<file path="config.mk">
export PLATFORM = ihp-sg13g2
export DESIGN_NAME = riscv_gpio_bank
export DESIGN_NICKNAME = d
export VERILOG_FILES = /design/src/rtl/riscv_pkg.sv /design/src/rtl/gpio_sync.sv /design/src/rtl/riscv_gpio_bank.sv
export SDC_FILE = /design/constraint.sdc
export NUM_CORES = 1
export LEC_CHECK = 0
export BUFFER_PORTS_ARGS = -buffer_cell sg13g2_buf_2
export CAP_MARGIN = 15
export CORE_MARGIN = 20
export CORE_UTILIZATION = 45
export CTS_BUF_LIST = sg13g2_buf_8 sg13g2_buf_16
export CTS_CLUSTER_SIZE = 4
export DETAILED_ROUTE_END_ITERATION = 8
export PLACE_DENSITY = 0.77
export SYNTH_ARGS = -nofsm -noshare
export SYNTH_HDL_FRONTEND = slang
export SYNTH_SLANG_ARGS = --single-unit
</file>
<file path="constraint.sdc">
create_clock -name clk -period 0.8 [get_ports clk]
set_input_delay 0.04 -clock clk [delete_from_list [all_inputs] [get_ports clk]]
set_output_delay 0.04 -clock clk [all_outputs]
set_load 0.01 [all_outputs]
</file>
<file path="src/rtl/riscv_pkg.sv">
// Shared riscv definitions: base opcodes plus the GPIO bank register window
// and its address decoder.
package riscv_pkg;

    localparam logic [6:0] LUI    = 7'b0110111;
    localparam logic [6:0] AUIPC  = 7'b0010111;
    localparam logic [6:0] JAL    = 7'b1101111;
    localparam logic [6:0] JALR   = 7'b1100111;
    localparam logic [6:0] BRANCH = 7'b1100011;
    localparam logic [6:0] LOAD   = 7'b0000011;
    localparam logic [6:0] STORE  = 7'b0100011;
    localparam logic [6:0] OP_IMM = 7'b0010011;
    localparam logic [6:0] OP     = 7'b0110011;

    // GPIO byte offsets
    localparam logic [31:0] GPIO_DATA_OUT = 32'h00;
    localparam logic [31:0] GPIO_DIR      = 32'h04;
    localparam logic [31:0] GPIO_DATA_IN  = 32'h08;
    localparam logic [31:0] GPIO_SET      = 32'h0C;
    localparam logic [31:0] GPIO_CLR      = 32'h10;
    localparam logic [31:0] GPIO_EDGE     = 32'h14;
    localparam logic [31:0] GPIO_IRQ_MASK = 32'h18;

    typedef enum logic [2:0] {
        GR_DOUT, GR_DIR, GR_DIN, GR_SET, GR_CLR, GR_EDGE, GR_MASK, GR_NONE
    } gpio_reg_e;

    function automatic gpio_reg_e gpio_decode(input logic [31:0] off);
        case (off)
            GPIO_DATA_OUT: return GR_DOUT;
            GPIO_DIR:      return GR_DIR;
            GPIO_DATA_IN:  return GR_DIN;
            GPIO_SET:      return GR_SET;
            GPIO_CLR:      return GR_CLR;
            GPIO_EDGE:     return GR_EDGE;
            GPIO_IRQ_MASK: return GR_MASK;
            default:       return GR_NONE;
        endcase
    endfunction

endpackage

</file>
<file path="src/rtl/gpio_sync.sv">
// Multi-flop input synchroniser, WIDTH bits wide and SYNC_STAGES deep,
// all flops reset to 0.
module gpio_sync #(
    parameter int WIDTH       = 8,
    parameter int SYNC_STAGES = 2
) (
    input  logic             clk,
    input  logic             rst_n,
    input  logic [WIDTH-1:0] i_d,
    output logic [WIDTH-1:0] o_q
);

    logic [SYNC_STAGES-1:0][WIDTH-1:0] r_stage;

    always_ff @(posedge clk or negedge rst_n) begin
        if (!rst_n) r_stage <= '0;
        else        r_stage <= {r_stage[SYNC_STAGES-2:0], i_d};
    end

    assign o_q = r_stage[SYNC_STAGES-1];

endmodule

</file>
<file path="src/rtl/riscv_gpio_bank.sv">
// Memory-mapped GPIO bank: direction, synchronised inputs, set/clear, edge status.
// Define RISCV_GPIO_IRQ_EN to add IRQ_MASK and the registered irq output.
module riscv_gpio_bank import riscv_pkg::*; #(
    parameter int               WIDTH       = 8,
    parameter int               SYNC_STAGES = 2,
    parameter int               ADDR_W      = 5,
    parameter logic [WIDTH-1:0] OUT_RESET   = '0
) (
    input  logic              clk,
    input  logic              rst_n,
    input  logic              sel,
    input  logic              we,
    input  logic [ADDR_W-1:0] addr,
    input  logic [31:0]       wdata,
    output logic [31:0]       rdata,
    output logic              rvalid,
    input  logic [WIDTH-1:0]  gpio_i,
    output logic [WIDTH-1:0]  gpio_o,
    output logic [WIDTH-1:0]  gpio_oe,
    output logic              irq
);

    logic [WIDTH-1:0] r_data_out, r_dir, r_prev, r_edge;
    logic [WIDTH-1:0] w_sync, w_edge, w_wd, w_clr, w_mask;
    logic [31:0]      r_rdata, w_rmux;
    logic             r_rvalid, w_wr, w_rd, w_unused_bits;
    gpio_reg_e        w_reg;

    assign w_wr  = sel & we;
    assign w_rd  = sel & ~we;
    assign w_reg = gpio_decode(32'(addr & ~ADDR_W'(3)));
    assign w_wd  = wdata[WIDTH-1:0];
    assign w_unused_bits = &{1'b0, wdata};

    gpio_sync #(.WIDTH(WIDTH), .SYNC_STAGES(SYNC_STAGES)) u_sync (
        .clk   (clk),
        .rst_n (rst_n),
        .i_d   (gpio_i),
        .o_q   (w_sync)
    );

    // Any change of the synchronised sample is an edge; a same-cycle W1C loses to it.
    assign w_edge = w_sync ^ r_prev;
    assign w_clr  = (w_wr && w_reg == GR_EDGE) ? w_wd : '0;

    always_ff @(posedge clk or negedge rst_n) begin
        if (!rst_n) begin
            r_data_out <= OUT_RESET;
            r_dir      <= '0;
            r_prev     <= '0;
            r_edge     <= '0;
        end else begin
            r_prev <= w_sync;
            r_edge <= (r_edge & ~w_clr) | w_edge;
            if (w_wr) begin
                case (w_reg)
                    GR_DOUT: r_data_out <= w_wd;
                    GR_DIR:  r_dir      <= w_wd;
                    GR_SET:  r_data_out <= r_data_out | w_wd;
                    GR_CLR:  r_data_out <= r_data_out & ~w_wd;
                    default: ;
                endcase
            end
        end
    end

`ifdef RISCV_GPIO_IRQ_EN
    logic [WIDTH-1:0] r_mask;
    logic             r_irq;

    always_ff @(posedge clk or negedge rst_n) begin
        if (!rst_n) begin
            r_mask <= '0;
            r_irq  <= 1'b0;
        end else begin
            if (w_wr && w_reg == GR_MASK) r_mask <= w_wd;
            r_irq <= |(r_edge & r_mask);
        end
    end

    assign w_mask = r_mask;
    assign irq    = r_irq;
`else
    assign w_mask = '0;
    assign irq    = 1'b0;
`endif

    always_comb begin
        w_rmux = '0;
        case (w_reg)
            GR_DOUT: w_rmux = 32'(r_data_out);
            GR_DIR:  w_rmux = 32'(r_dir);
            GR_DIN:  w_rmux = 32'(w_sync);
            GR_EDGE: w_rmux = 32'(r_edge);
            GR_MASK: w_rmux = 32'(w_mask);
            default: w_rmux = '0;
        endcase
    end

    // rdata only moves on a read so it holds between accesses.
    always_ff @(posedge clk or negedge rst_n) begin
        if (!rst_n) begin
            r_rdata  <= '0;
            r_rvalid <= 1'b0;
        end else begin
            r_rvalid <= w_rd;
            if (w_rd) r_rdata <= w_rmux;
        end
    end

    assign rdata   = r_rdata;
    assign rvalid  = r_rvalid;
    assign gpio_o  = r_data_out;
    assign gpio_oe = r_dir;

endmodule

</file>
==> reports/qor.yml, run 1 <==
synthesis:
  synth_area_leaders: "dfrbpq_1 (60%), mux2_1 (8.2%), buf_1 (4.6%)"
  syn_inst: 219
  synth-compound-area-share: 0.109
  synth_xor_area_frac: 0.0251
  synth_comb_area_leader: "compound AO/OA/AOI/OAI gates"
  synth.area.mux_share: 0.0824
  ys_types: 28
  yosysMostFrequentCell: "dfrbpq_1"
  yosysTopAreaCell: "dfrbpq_1"
  synth_area_sq_mm: 0.00462
  synth_area_per_cell_sq_um: 21.1
  synthTopCellsByCount: "dfrbpq_1 (57), buf_1 (29), mux2_1 (21), nand2b_1 (17), o21ai_1 (16)"
  synthFlopType: "dfrbpq_1"
  yosys.area_share.simple: 0.106
  synth-seq-cells: 57
  synth.top_cell.area_share: 0.604
  yosysWarnings: 1
  synth.yosys.seq_area_share: 0.604
route:
  first_pass_iters: 4
  routed_wl_mm: 8.99
  avgRoutedWirePerCell_um: 27.2
  ant_nets: 0
  num_vias: 1863
  drc_errors: 0
  drt-vias-per-instance: 5.63
  first_iter_violations: 115
clock_tree:
  cts_resized: 0
  numCtsBuffers: 17
  cts.clk_slew.worst_paths_ns: 0.03
  cts_num_sinks: 57
  htree_levels: 4
  root_buffer: "buf_8"
  cts_tree: "built"
  cts_buffer_depth: 2
  insertion_delay_ns: 0.29
die:
  initial_core_util: 0.467
  io-pin-count: 99
  die_h_um: 141
  core_area_sq_mm: 0.00991
  die_area_sq_mm: 0.0200
  tapCellCount: 0
  core.rowCount: 26
  dieWidth_um: 141
placed_design:
  place_congestion: 0.548
  hpwl_mm: 6.58
  post-place-cells: 291
  portBuffers: 47
  place_area_sq_mm: 0.00527
final_layout:
  fin_area_sq_mm: 0.00632
  syn_to_final_growth_pct: 36.6
  antenna_cells: 0
  fillCellCount: 467
  fin_cells: 331
  drive_gt1_frac: 0.281
  layout.area.seq_sq_mm: 0.00279
  final_nets: 375
  multi_input_area_sq_mm: 0.00149
timing:
  holdWs_ns: 0.0225
  drv_fanout: 1
  maxSlewViolCount: 0
  worst_pin_slew_ns: 0.226
  fmax_mhz: 1450
  relSlewSlack: 0.910
  hold_violations: 0
  fin_tns_setup_ns: 0
  finalSetupViolations: 0
  fin_skew_ns: 0.00702
  fin_crit_sh: 0.863
  period_needed_ns: 0.690
  grt_setup_unrepaired: "false"
setup_path:
  cp-start-kind: "register"
  end_kind: "register"
  required_ns: 0.96
  critical_path_cell_count: 3
  path_cells: "nor2b_1 > a221oi_1 > o21ai_1"
  path_class: "reg2reg"
  ff2ff_path_depth: 3
  path_buf_inv: 0
  crit_fanout: 4
  cpPeakStageDelay_ns: 0.22
  arrival_ns: 0.85
  crit_path_top_delay_cell: "dfrbpq_1"
  crit_family: "flip-flops"
power_and_ir_drop:
  powerDensity_mw_per_mm2: 1410
  total_leakage_power_uw: 0.285
  ir_drop_v: 0.0123
global_route:
  antenna_found_initial: 0
  grt_pass1_vias: 1996
  overflow: 0
  grt_pass1_wl_mm: 13.6
  gr-usage-all-layers: 0.0640
  grt_max_degree: 17
run:
  max-cap-violations: 0
outcome:
  violations: "max-fanout violations"
  status: "complete, but fails checks"
worst_hold_path:
  hp-class: "in2async"
==> cells by family (layout without fill, tap and decap cells) <==
group,after synthesis,in the layout
compound gates,48,48
xor+xnor,8,8
buf+inv,36,124
flops,57,57
mux,21,21
other cells,1,25
simple gates,48,48
==> what timing repair did <==
| action | in CTS | in global routing |
|---|---|---|
| setup buffers | 0 | 0 |
| endpoints found under the hold margin | 22 | 0 |
| hold buffers | 16 | 0 |
==> power by group <==
| part | internal (uW) | total (uW) | switching, uW |
|---|---|---|---|
| registers | 4010 | 4110 | 101 |
| clock network | 3010 | 4100 | 1090 |
| logic | 358 | 681 | 323 |
==> metrics by stage <==
step | util | setup WS (ns) | power [uW]
after floorplan | - | -0.0247 | 4460
after global placement | 0.532 | -0.0667 | 4750
after detailed placement | 0.532 | -0.0862 | 4770
after CTS | 0.638 | 0.0954 | 8950
after global routing | 0.638 | 0.0287 | 9150
final | 0.638 | 0.110 | 8890
==> sequential cells by signal (all words and copies together), names as in the netlist <==
| register | count |
|---|---|
| r_prev | 8 |
| u_sync.o_q | 8 |
| rvalid | 1 |
| u_sync.r_stage | 8 |
| r_edge | 8 |
| rdata | 8 |
| gpio_o | 8 |
| gpio_oe | 8 |
==> cell type report <==
class | instances | share of cell area
sequential | 57 | 0.442
multi-input combinational | 125 | 0.236
timing repair buffer | 97 | 0.164
clock buffer | 17 | 0.119
tie | 25 | 0.0287
clock inverter | 7 | 0.00603
inverter | 3 | 0.00460
==> cells in the final DEF (no fill, tap or decap), drive strengths merged <==
cell,count
a21o,8
a21oi,8
a221oi,3
a22oi,13
and3,3
and4,1
buf,98
dfrbpq,57
dlygate4sd3,16
inv,10
mux2,21
nand2,17
nand2b,17
nand3b,1
nor2,2
nor2b,4
nor3,1
nor4,2
o21ai,16
tielo,25
xor2,8
==> per-layer routing <==
metal | up-vias | routed length, um | GRT usage | share of wire
Metal4 | 0 | 76 | 0 | 0.0085
Metal1 | 978 | - | - | -
Metal2 | 861 | 4690 | 0.154 | 0.52
Metal3 | 24 | 4220 | 0.108 | 0.47
Metal5 | - | 0 | 0 | 0
==> worst paths after layout <==
path                                        start       endpoint  slack [ns]
worst max-delay path                    gpio_o[0]       rdata[0]        0.11
worst min-delay path                        rst_n     gpio_oe[6]        0.02
worst max register to register          gpio_o[0]       rdata[0]        0.11
worst min register to register  u_sync.r_stage[5]  u_sync.o_q[5]        0.19
max in group asynchronous                   rst_n      gpio_o[2]        0.48
min in group clk                              sel       rdata[5]        0.11
No activity file was read; power rests on OpenSTA's default activity.
==> run 2: changes to the inputs <==
==> constraint.sdc (replaced) <==
create_clock -name clk -period 0.8 [get_ports clk]
set_input_delay 0.16 -clock clk [delete_from_list [all_inputs] [get_ports clk]]
set_output_delay 0.16 -clock clk [all_outputs]
set_load 0.01 [all_outputs]
==> run 2 against run 1 <==
- the run still ends with max-fanout violations unresolved
- sequential share of layout area grew 0.52 points
- clock skew shrank 0.00066 ns
- worst hold slack gained 0.073 ns
- via count shrank 3.2%
- register-to-register slack is essentially flat
- utilization shrank 0.46 points
- first-iteration DRC count shrank 28%
- fmax shrank 10%
- largest power group unchanged
- design area shrank 0.72%
- sequential cell count is the same
==> reports/qor.yml, run 2 (synthesized netlist as in run 1, its figures left out) <==
clock_tree:
  root_buffer: "buf_8"
  cts.clk_slew.worst_paths_ns: 0.03  # about the same
  cts_tree: "built"
  postCtsSetupBuffers: 0  # unchanged
  numCtsBuffers: 17  # unchanged
  cts_num_sinks: 57  # unchanged
  htree_levels: 4  # unchanged
  cts_buffer_depth: 2  # unchanged
  insertion_delay_ns: 0.29  # about the same
setup_path:
  cp-start-kind: "register"
  crit_family: "flip-flops"
  arrival_ns: 0.61  # -0.24 ns
  required_ns: 0.64  # -0.32 ns
  path_class: "reg2out"
  ff2ff_path_depth: 3  # unchanged
  cpPeakStageDelay_ns: 0.21  # about the same
  end_kind: "output pin"
  crit_fanout: 4  # unchanged
  path_cells: "buf_2"
  path_buf_inv: 1  # +1
  crit_path_top_delay_cell: "dfrbpq_1"
  critical_path_cell_count: 1  # -2
timing:
  maxSlewViolCount: 0  # unchanged
  period_needed_ns: 0.771  # +0.0806 ns
  holdWs_ns: 0.0951  # +0.0727 ns
  finalSetupViolations: 0  # unchanged
  fmax_mhz: 1300  # -10%
  drv_fanout: 1  # unchanged
  worst_pin_slew_ns: 0.229  # +0.00277 ns
  relSlewSlack: 0.909  # -0.00111
  hold_violations: 0  # unchanged
  grt_setup_unrepaired: "false"
  fin_skew_ns: 0.00636  # -0.000657 ns
  fin_crit_sh: 0.964  # +0.101
final_layout:
  multi_input_area_sq_mm: 0.00149  # unchanged
  fin_area_sq_mm: 0.00627  # -0.72%
  layout.area.seq_sq_mm: 0.00281  # +0.45%
  fillCellCount: 474  # +1.5%
  antenna_cells: 0  # unchanged
  final_cell_mix: "buf_2 (61), dfrbpq_1 (50), tielo (25)"
  final_common_cell: "buf_2"
  drive_gt1_frac: 0.342  # +0.0606
  postLayoutCoreUtil: 0.633  # -0.00458
  syn_to_final_growth_pct: 35.6
  final_nets: 369  # -1.6%
die:
  core.rowCount: 26  # unchanged
  tapCellCount: 0  # unchanged
  initial_core_util: 0.467  # unchanged
  die_area_sq_mm: 0.0200  # unchanged
  dieWidth_um: 141  # unchanged
  die_h_um: 141  # unchanged
  core_area_sq_mm: 0.00991  # unchanged
  io-pin-count: 99  # unchanged
power_and_ir_drop:
  internal-power_uw: 7380  # about the same
  seqPwrFrac: 0.463  # about the same
  comb_power_share: 0.076  # about the same
  switching_power_uw: 1510  # -0.70%
  ir_drop_v: 0.0451  # +270%
  powerDensity_mw_per_mm2: 1420  # +0.66%
  total_leakage_power_uw: 0.284  # -0.32%
  power_frac_clock: 0.460  # about the same
  switching_share: 0.169  # -0.00109
outcome:
  violations: "max-fanout violations"
  status: "complete, but fails checks"
placed_design:
  portBuffers: 47  # unchanged
  hpwl_mm: 6.61  # +0.44%
  place_congestion: 0.539  # -1.6%
  place_area_sq_mm: 0.00534  # +1.4%
worst_hold_path:
  hp-class: "in2async"
global_route:
  antenna_found_initial: 0  # unchanged
  grt_max_degree: 17  # unchanged
  grt_pass1_vias: 2018  # +1.1%
  grt_pass1_wl_mm: 13.5  # -0.53%
  overflow: 0  # unchanged
  gr-usage-all-layers: 0.0632  # -0.000869
route:
  drc_errors: 0  # unchanged
  first_pass_iters: 4  # unchanged
  num_vias: 1804  # -3.2%
  ant_nets: 0  # unchanged
  drt-vias-per-instance: 5.55  # -1.4%
  routed_wl_mm: 8.67  # -3.6%
  avgRoutedWirePerCell_um: 26.7  # -1.8%
  first_iter_violations: 83  # -28%
run:
  max-cap-violations: 0  # unchanged
## run 2: final timing paths
check	slack, ns	startpoint	end
max	0.03	gpio_o[7]	gpio_o[7]
min	0.1	rst_n	u_sync.r_stage[0]
max reg2reg	0.10	gpio_oe[0]	rdata[0]
min reg2reg	0.19	u_sync.r_stage[0]	u_sync.o_q[0]
max in group asynchronous	0.46	rst_n	gpio_o[4]
min in group clk	0.10	wdata[1]	gpio_oe[1]
## run 2: repair_timing
item | CTS | global route
endpoints found under the setup margin | 0 | 7
resized for setup | 0 | 7
hold endpoints to repair | 8 | 0
hold buffers | 8 | 0
## run 2: layout make-up
cell class / instances / area share
Clock buffer: 17 / 0.120
Clock inverter: 7 / 0.00608
Timing Repair Buffer: 91 / 0.156
Tie cell: 25 / 0.0289
Sequential cell: 57 / 0.447
Inverter: 3 / 0.00463
Multi-Input combinational cell: 125 / 0.238
## run 2: power groups by stage
stage / Clock [uW] / Sequential [uW] / Combinational (uW)
2_1_floorplan: 0 / 4140 / 315
3_3_place_gp: 0 / 4120 / 636
3_5_place_dp: 0 / 4140 / 649
4_1_cts: 4140 / 4110 / 679
5_1_grt: 4260 / 4140 / 742
6_report: 4090 / 4120 / 678
## run 2: metrics by stage
stage	setup WS, ns	TNS [ns]	total power, uW	std cells
finish	0.0291	0	8890	325
global route	0.000592	0	9150	325
CTS	0.00775	0	8920	325
detailed placement	-0.199	-4.41	4790	293
global placement	-0.189	-3.83	4760	293
floorplan	-0.145	-1.98	4460	243
## run 2: layer usage
layer	wire length [um]	share of wire	vias up	global-route usage
Metal1	-	-	967	-
Metal2	4540	0.52	814	0.153
Metal3	4030	0.46	23	0.105
Metal4	99	0.011	0	0.000712
Metal5	0	0	-	0
==> run 3: changes to the inputs <==
--- a/config.mk
+++ b/config.mk
@@ -13,6 +13,7 @@
 export CTS_CLUSTER_SIZE = 4
 export DETAILED_ROUTE_END_ITERATION = 8
 export PLACE_DENSITY = 0.77
+export RECOVER_POWER = 50
 export SYNTH_ARGS = -nofsm -noshare
 export SYNTH_HDL_FRONTEND = slang
 export SYNTH_SLANG_ARGS = --single-unit
==> run 3 against run 2 <==
- the flow still finishes with violations (max-fanout violations)
- count of clock-buffer cells in the layout unchanged
- cell count unchanged
- highest routed layer unchanged
- utilization decreased by 0.75 points
- fmax about the same
- clock power about the same
- die area unchanged
- combinational power decreased by 2.9%
- critical path type unchanged
==> reports/qor.yml, run 3 (synthesized netlist as in run 1, its figures left out) <==
worst_hold_path:
  hp-class: "in2reg"
  hold_depth: 2
setup_path:
  crit_fanout: 4  # unchanged
  path_buf_inv: 1  # unchanged
  crit_path_top_delay_cell: "dfrbpq_1"
  path_cells: "buf_2"
  required_ns: 0.64  # about the same
  cp-start-kind: "register"
  cpPeakStageDelay_ns: 0.21  # about the same
  ff2ff_path_depth: 3  # unchanged
  end_kind: "output pin"
  arrival_ns: 0.61  # about the same
  path_class: "reg2out"
  crit_family: "flip-flops"
  critical_path_cell_count: 1  # unchanged
placed_design:
  place_congestion: 0.539  # unchanged
  portBuffers: 47  # unchanged
  hpwl_mm: 6.61  # unchanged
clock_tree:
  cts_tree: "built"
  htree_levels: 4  # unchanged
  cts_num_sinks: 57  # unchanged
  insertion_delay_ns: 0.29  # about the same
  cts_buffer_depth: 2  # unchanged
  root_buffer: "buf_8"
  numCtsBuffers: 17  # unchanged
  cts.clk_slew.worst_paths_ns: 0.03  # about the same
power_and_ir_drop:
  powerDensity_mw_per_mm2: 1430  # +0.97%
  internal-power_uw: 7360  # -0.25%
  ir_drop_v: 0.0450  # about the same
  seqPwrFrac: 0.464  # about the same
  comb_power_share: 0.074  # -0.002
  switching_power_uw: 1500  # -0.11%
  fin_total_pwr_uw: 8870  # -0.23%
  switching_share: 0.170  # +0.000205
  total_leakage_power_uw: 0.285  # +0.51%
  power_frac_clock: 0.462  # +0.002
final_layout:
  fillCellCount: 484  # +2.1%
  antenna_cells: 0  # unchanged
  syn_to_final_growth_pct: 34.0
  final_common_cell: "buf_2"
  drive_gt1_frac: 0.311  # -0.0308
  final_nets: 369  # unchanged
  final_cell_mix: "buf_2 (58), dfrbpq_1 (50), tielo (25)"
die:
  tapCellCount: 0  # unchanged
  initial_core_util: 0.467  # unchanged
  core_area_sq_mm: 0.00991  # unchanged
  io-pin-count: 99  # unchanged
  die_h_um: 141  # unchanged
  core.rowCount: 26  # unchanged
  die_area_sq_mm: 0.0200  # unchanged
  dieWidth_um: 141  # unchanged
global_route:
  grt_pass1_vias: 2018  # unchanged
  grt_max_degree: 17  # unchanged
  gr-usage-all-layers: 0.0632  # unchanged
  antenna_found_initial: 0  # unchanged
  overflow: 0  # unchanged
  grt_pass1_wl_mm: 13.5  # unchanged
outcome:
  status: "complete, but fails checks"
  violations: "max-fanout violations"
timing:
  drv_fanout: 1  # unchanged
  grt_setup_unrepaired: "false"
  period_needed_ns: 0.771  # +0.0000408 ns
  finalSetupViolations: 0  # unchanged
  hold_violations: 0  # unchanged
  holdWs_ns: 0.0951  # -0.0000134 ns
  worst_pin_slew_ns: 0.241  # +0.0119 ns
  maxSlewViolCount: 0  # unchanged
  relSlewSlack: 0.904  # -0.00474
  fin_tns_setup_ns: 0  # unchanged
  fin_crit_sh: 0.964  # about the same
  fin_skew_ns: 0.00619  # -0.000169 ns
  fmax_mhz: 1300  # about the same
route:
  num_vias: 1812  # +0.44%
  first_pass_iters: 4  # unchanged
  drc_errors: 0  # unchanged
  avgRoutedWirePerCell_um: 26.6  # -0.13%
  ant_nets: 0  # unchanged
  drt-vias-per-instance: 5.58  # +0.44%
  first_iter_violations: 77  # -7.2%
  routed_wl_mm: 8.66  # -0.13%
run:
  max-cap-violations: 0  # unchanged
==> run 3: changes by cell type in the layout (fill, tap and decap cells not counted) <==
cell and change:
buf_8 -2, buf_2 -3, buf_1 +10, buf_4 -5
==> run 3: worst register-to-register path: stages (launching register included) <==
cell,delay [ns]
dfrbpq_1,0.19
mux2_1,0.13
a221oi_1,0.17
o21ai_1,0.09
==> run 3: worst paths after layout <==
kind | start | end | slack, ns
setup / recovery | gpio_o[7] | gpio_o[7] | 0.03
hold / removal | wdata[1] | gpio_oe[1] | 0.1
setup reg to reg | gpio_oe[0] | rdata[0] | 0.10
hold reg to reg | u_sync.r_stage[3] | u_sync.o_q[3] | 0.19
max in group asynchronous | rst_n | gpio_o[4] | 0.16
min in group asynchronous | rst_n | u_sync.r_stage[0] | 0.11
==> run 3: repair_timing <==
action / 4_1_cts / 5_1_grt
setup buffers: 0 / 0
resized for setup: 0 / 7
endpoints found under the hold margin: 8 / 0
hold buffers: 8 / 0
endpoints found under the setup margin: 0 / 7
==> run 3: through the flow <==
stage                     utilization  worst slack (ns)  instance area, sq um  cells
after floorplan                     -            -0.145                  4820    243
after global placement          0.539            -0.189                  5340    293
after detailed placement        0.539            -0.199                  5340    293
after CTS                       0.632           0.00775                  6260    325
after global routing            0.625          0.000592                  6200    325
final                           0.625            0.0291                  6200    325
==> run 3: routing by layer <==
metal	wire length (um)	global-route usage	up-vias
Metal5	0	0	-
Metal4	104	0.000712	0
Metal3	4040	0.105	25
Metal2	4520	0.153	820
Metal1	-	-	967
==> run 3: power by group through the flow <==
stage	clock [uW]	sequential [uW]	combinational, uW
after detailed placement	0	4140	649
after CTS	4140	4110	679
after global placement	0	4120	636
after global routing	4260	4140	723
final	4090	4120	658
after floorplan	0	4140	315
==> run 3: layout make-up <==
type / count / area, sq um / area share
Sequential cell: 57 / 2810 / 0.453
Multi-Input combinational cell: 125 / 1490 / 0.241
Timing Repair Buffer: 91 / 902 / 0.146
Clock buffer: 17 / 749 / 0.121
Tie cell: 25 / 181 / 0.0293
Clock inverter: 7 / 38.1 / 0.00615
Inverter: 3 / 29.0 / 0.00469
